`src/rtl/mem_arbiter.sv`:
```
// Arbitrates one synchronous-read memory between instruction fetch (I) and load/store (D).
// D has fixed priority; a starvation counter and a D-held lock mode bound and suspend fetch access.
module mem_arbiter #(
  parameter int ADDR_W       = 16,
  parameter int DATA_W       = 32,
  parameter int STARVE_LIMIT = 4
) (
  input  logic              Clock,
  input  logic              nReset,
  input  logic              IReq,
  input  logic [ADDR_W-1:0] IAddr,
  output logic              IGnt,
  output logic              IValid,
  output logic [DATA_W-1:0] IRData,
  input  logic              DReq,
  input  logic              DWrite,
  input  logic              DLock,
  input  logic [ADDR_W-1:0] DAddr,
  input  logic [DATA_W-1:0] DWData,
  output logic              DGnt,
  output logic              DValid,
  output logic [DATA_W-1:0] DRData,
  output logic [ADDR_W-1:0] MemAddr,
  output logic              MemReadEn,
  output logic              MemWriteEn,
  output logic [DATA_W-1:0] MemWData,
  input  logic [DATA_W-1:0] MemRData,
  output logic              Busy
);

  typedef enum logic [0:0] {ARB = 1'b0, LOCKED = 1'b1} state_t;
  typedef enum logic [1:0] {TAG_NONE = 2'd0, TAG_I = 2'd1, TAG_D = 2'd2} tag_t;

  localparam logic [3:0] LIMIT = 4'(STARVE_LIMIT);

  state_t              state_r, state_nxt_s;
  logic [3:0]          cnt_r;
  logic                starve_hit_s;
  logic                i_gnt_s, d_gnt_s;
  tag_t                tag1_r, tag2_r;
  logic [ADDR_W-1:0]   mem_addr_r;
  logic                mem_re_r, mem_we_r;
  logic [DATA_W-1:0]   mem_wdata_r;

  assign starve_hit_s = (cnt_r == LIMIT);

  // Per-cycle grant decision and lock FSM next state
  always_comb begin
    i_gnt_s     = 1'b0;
    d_gnt_s     = 1'b0;
    state_nxt_s = state_r;
    if (!nReset) begin
      state_nxt_s = ARB;
    end else begin
      case (state_r)
        ARB: begin
          i_gnt_s = IReq && (!DReq || starve_hit_s);
          d_gnt_s = DReq && !i_gnt_s;
          if (d_gnt_s && DLock) begin
            state_nxt_s = LOCKED;
          end else begin
            state_nxt_s = ARB;
          end
        end
        LOCKED: begin
          // The release cycle still arbitrates as locked; fetch waits one more cycle.
          d_gnt_s = DReq;
          if (DLock) begin
            state_nxt_s = LOCKED;
          end else begin
            state_nxt_s = ARB;
          end
        end
        default: begin
          state_nxt_s = ARB;
        end
      endcase
    end
  end

  // Lock FSM state register
  always_ff @(posedge Clock) begin
    if (!nReset) begin
      state_r <= ARB;
    end else begin
      state_r <= state_nxt_s;
    end
  end

  // Consecutive-denial counter for fetch, saturating at the limit
  always_ff @(posedge Clock) begin
    if (!nReset) begin
      cnt_r <= 4'd0;
    end else if (i_gnt_s || !IReq) begin
      cnt_r <= 4'd0;
    end else if (!starve_hit_s) begin
      cnt_r <= cnt_r + 4'd1;
    end else begin
      cnt_r <= cnt_r;
    end
  end

  // Command stage: winner drives memory in the following cycle; address/data hold when idle
  always_ff @(posedge Clock) begin
    if (!nReset) begin
      mem_addr_r  <= {ADDR_W{1'b0}};
      mem_re_r    <= 1'b0;
      mem_we_r    <= 1'b0;
      mem_wdata_r <= {DATA_W{1'b0}};
    end else begin
      mem_re_r <= i_gnt_s | (d_gnt_s & !DWrite);
      mem_we_r <= d_gnt_s & DWrite;
      if (i_gnt_s) begin
        mem_addr_r <= IAddr;
      end else if (d_gnt_s) begin
        mem_addr_r  <= DAddr;
        mem_wdata_r <= DWData;
      end else begin
        mem_addr_r  <= mem_addr_r;
        mem_wdata_r <= mem_wdata_r;
      end
    end
  end

  // Owner tag travels alongside the read command until the data returns
  always_ff @(posedge Clock) begin
    if (!nReset) begin
      tag1_r <= TAG_NONE;
      tag2_r <= TAG_NONE;
    end else begin
      if (i_gnt_s) begin
        tag1_r <= TAG_I;
      end else if (d_gnt_s && !DWrite) begin
        tag1_r <= TAG_D;
      end else begin
        tag1_r <= TAG_NONE;
      end
      tag2_r <= tag1_r;
    end
  end

  assign IGnt       = i_gnt_s;
  assign DGnt       = d_gnt_s;
  assign IValid     = nReset && (tag2_r == TAG_I);
  assign DValid     = nReset && (tag2_r == TAG_D);
  assign IRData     = MemRData;
  assign DRData     = MemRData;
  assign MemAddr    = mem_addr_r;
  assign MemReadEn  = mem_re_r;
  assign MemWriteEn = mem_we_r;
  assign MemWData   = mem_wdata_r;
  assign Busy       = (state_r == LOCKED);

endmodule

```
`config.mk`:
```
export PLATFORM = ihp-sg13g2
export DESIGN_NAME = mem_arbiter
export DESIGN_NICKNAME = d
export VERILOG_FILES = /design/src/rtl/mem_arbiter.sv
export SDC_FILE = /design/constraint.sdc
export NUM_CORES = 1
export LEC_CHECK = 0
export BUFFER_PORTS_ARGS = -buffer_cell sg13g2_buf_4
export CORE_MARGIN = 20
export CORE_UTILIZATION = 40
export DETAILED_ROUTE_END_ITERATION = 7
export GPL_TIMING_DRIVEN = 0
export PLACE_DENSITY_LB_ADDON = 0.1
export SLEW_MARGIN = 10
export SYNTH_ARGS = -nofsm -noshare
export SYNTH_HDL_FRONTEND = slang
export SYNTH_SLANG_ARGS = --single-unit
```
`constraint.sdc`:
```
create_clock -name Clock -period 1 [get_ports Clock]
set_input_delay 0.1 -clock Clock [delete_from_list [all_inputs] [get_ports Clock]]
set_output_delay 0.1 -clock Clock [all_outputs]
set_load 0.005 [all_outputs]
```
==> qor.yml <==
routing:
  avgViaCountPerCell: 4.698
  firstDrtPassIters: 4
  final_antenna_net_count: 0
  drc_errors: 0
  first_iter_violations: 143
  wl_um: 18350
  vias: 3190
  wl_per_cell_um: 27.03
final_layout:
  nNetsFinal: 778
  multi_input_area_um2: 1853
  antennaDiodeCount: 0
  area_growth_pct: 98.83
  n_fill_cell: 477
  postLayoutCellArea_um2: 11120
  regArea_um2: 2898
  drive_gt1_share_pct: 37.85
yosys:
  synth.distinct_cells: 26
  yosys_warnings: 1
  yosys.area_share.simple_pct: 14.37
  synth_area_um2: 5592
  synth_most_common_cell: "buf_1"
  ys.flop_type: "dfrbpq_1"
  netlist_top_cells_count: "69 x buf_1, 59 x dfrbpq_1, 36 x and2_1"
  netlist_top_cells_area: "dfrbpq_1 52%, mux2_1 10%, buf_1 9.0%"
  synth_comb_area_leader: "buffers and inverters"
  synth_top_area_share_pct: 51.69
  synth_compound_area_share_pct: 7.300
  postSynthCellCount: 306
  synth_top_area_cell: "dfrbpq_1"
  ys_seq_elements: 59
  synthMuxAreaShare_pct: 10.38
  yosysSeqAreaShare_pct: 51.69
  synth_area_per_cell_um2: 18.27
  synth-xor-area-share_pct: 0.7787
cts:
  clockBufferDepth: 2
  cts_tree: "built"
  cts_buffers: 17
  cts.sinks: 59
  clkSlewWorstSetupHoldPaths_ps: 30
  clk_latency_ps: 330
  root_buffer: "buf_4"
  ctsHtreeMaxLevel: 4
setup_path:
  path_cells: "nor2b_2, and2_2, a21o_2, buf_16, buf_16, buf_16, buf_16, buf_16, buf_16, mux2_1"
  crit_top_cell: "buf_16"
  cp.arrival_ps: 1450
  crit_path_max_incr_delay_ps: 190
  r2r_slack_ps: -250
  rr_startpoint: "cnt_r[2]$_SDFFE_PP0N_"
  end_kind: "register"
  path_max_fanout: 8
  critical-path-slowest-cell: "dfrbpq_2"
  critPathBufInv: 6
  setup.worst_path.class: "register to register"
  crit_required_ps: 1210
  reg2reg_depth: 10
  path_delay_family: "buffers and inverters"
  startpoint_type: "register"
  reg2reg_to: "MemWData[2]$_SDFFE_PN0P_"
timing:
  tightest_slew_ps: 185.6
  period_minus_slack_ps: 1247
  drv_fanout: 1
  setup_ws_ps: -246.5
  fin_skew_ps: 4.648
  finalHoldViolations: 0
  slew_headroom_pct: 92.60
  fin_crit_sh_pct: 124.7
  hold_ws_ps: 31.47
  drv_slew: 0
  rsz0062_at_grt: "true"
  setup_viol: 44
  maxClockFrequency_mhz: 802.2
global_route:
  grt_pass1_wl_um: 24960
  grt_max_degree: 17
  antenna_found_initial: 0
  grt_usage_pct: 9.251
  grt_pass1_vias: 3344
  grt-ovfl-total: 0
run_status:
  failed_checks: "fanout limit, setup timing"
  status: "finished, violations left"
worst_hold_path:
  min_to: "MemAddr[1]$_SDFFE_PN0P_"
  hold_start: "IAddr[1]"
  whs_path_depth: 4
  min_path_type: "input pin to register"
placed_design:
  portBuffers: 187
  dp_hpwl_um: 13710
  gp_congestion: 0.5407
  dpl_cell_area_um2: 8851
floorplanning:
  io_pins: 221
  die-height_um: 158.2
  tap-cell-count: 0
  rows: 30
  core_area_um2: 13340
  start_util_pct: 41.93
  dieArea_um2: 25040
  die_w_um: 158.2
pwr:
  power_density_nw_per_um2: 589.7
  p_leak_nw: 279.4
  irDropWorstVdd_mv: 7.066
  finalPower_w: 0.006557
flow_run:
  max_cap_violations: 0
-- stage by stage --
stage	TNS, ps	utilization (%)	cells	worst slack [ps]
6_report	-8125	83.37	679	-246.5
5_1_grt	-10980	83.37	679	-313.6
4_1_cts	-8768	80.00	659	-287.1
3_5_place_dp	-14330	66.37	568	-522.3
3_3_place_gp	-1049	65.44	551	-58.15
2_1_floorplan	0	-	364	27.43
-- worst max-delay path by stage --
stage                     startpoint                   endpoint  slack [ps]  depth (start not counted)
2_1_floorplan  cnt_r[2]$_SDFFE_PP0N_  MemWData[16]$_SDFFE_PN0P_          30                          6
3_3_place_gp   cnt_r[0]$_SDFFE_PP0N_   MemAddr[14]$_SDFFE_PN0P_         -60                          5
3_5_place_dp                  nReset   MemAddr[11]$_SDFFE_PN0P_        -520                         10
4_1_cts        cnt_r[2]$_SDFFE_PP0N_                       DGnt        -290                          8
5_1_grt              Busy$_SDFF_PN0_                       IGnt        -310                          7
6_report       cnt_r[2]$_SDFFE_PP0N_   MemWData[2]$_SDFFE_PN0P_        -250                         10
-- timing repair --
action	CTS	global route
setup endpoints to repair	51	57
hold endpoints to repair	51	0
setup buffers	19	23
pin swaps	9	13
hold buffers	51	0
gates resized for setup	55	32
-- cell usage in the layout (no fill, tap or decap) --
| cell type | n |
|---|---|
| nor2_2 | 3 |
| nand2_1 | 2 |
| nand3_1 | 34 |
| a21oi_2 | 1 |
| buf_2 | 7 |
| buf_4 | 188 |
| and3_1 | 1 |
| nor3_2 | 1 |
| buf_16 | 19 |
| nor3_1 | 4 |
| dlygate4sd3_1 | 51 |
| buf_1 | 97 |
| inv_1 | 10 |
| xor2_1 | 1 |
| a21o_2 | 1 |
| nor2b_1 | 1 |
| inv_16 | 1 |
| nand2b_1 | 1 |
| nor2b_2 | 3 |
| dfrbpq_1 | 55 |
| xnor2_1 | 2 |
| nor2_1 | 2 |
| and2_2 | 1 |
| and2_1 | 35 |
| a21o_1 | 17 |
| mux2_1 | 32 |
| buf_8 | 28 |
| o21ai_1 | 17 |
| tiehi | 59 |
| dfrbpq_2 | 4 |
| a21oi_1 | 1 |
-- state kept, by name, summed over array words and instances, names as in the netlist --
| signal | count |
|---|---|
| tag1_r | 2 |
| MemWriteEn | 1 |
| Busy | 1 |
| cnt_r | 4 |
| MemWData | 32 |
| MemAddr | 16 |
| MemReadEn | 1 |
| tag2_r | 2 |
-- power breakdown --
group          switching [W]  internal, W
logic               0.000380     0.000854
clock network       0.000677      0.00122
registers          0.0000563      0.00337
total                0.00111      0.00544
-- tightest hold or removal path, delay by kind of cell --
| kind | cells | cell delay [ps] |
|---|---|---|
| AOI/OAI and AO/OA | 2 | 130 |
| buffers and inverters | 1 | 60 |
| and+or+nand+nor | 1 | 40 |
-- final cells by class --
type                            instances  area share (%)
Clock inverter                          5          0.2448
Clock buffer                           17           3.525
Inverter                                6          0.5548
Timing Repair Buffer                  293           41.24
Multi-Input combinational cell        160           16.66
Tie cell                               59           3.851
Sequential cell                        59           26.06
Buffer                                 80           7.866
-- routing by layer --
| layer | wire length [µm] | GRT usage [%] | share of wire (%) | vias up |
|---|---|---|---|---|
| Metal5 | 0 | 0 | 0 | - |
| Metal4 | 449 | 0.2412 | 2.4 | 0 |
| Metal3 | 7068 | 13.15 | 39 | 50 |
| Metal2 | 10840 | 25.03 | 59 | 1447 |
| Metal1 | - | - | - | 1693 |
-- logic make-up after synthesis --
family / Yosys count
other: 1
and+or+nand+nor: 88
AOI/OAI and AO/OA: 37
DFF: 59
muxes: 32
xor gates and xnor gates: 3
buffers and inverters: 86
Power figures use the tool's default switching activity.
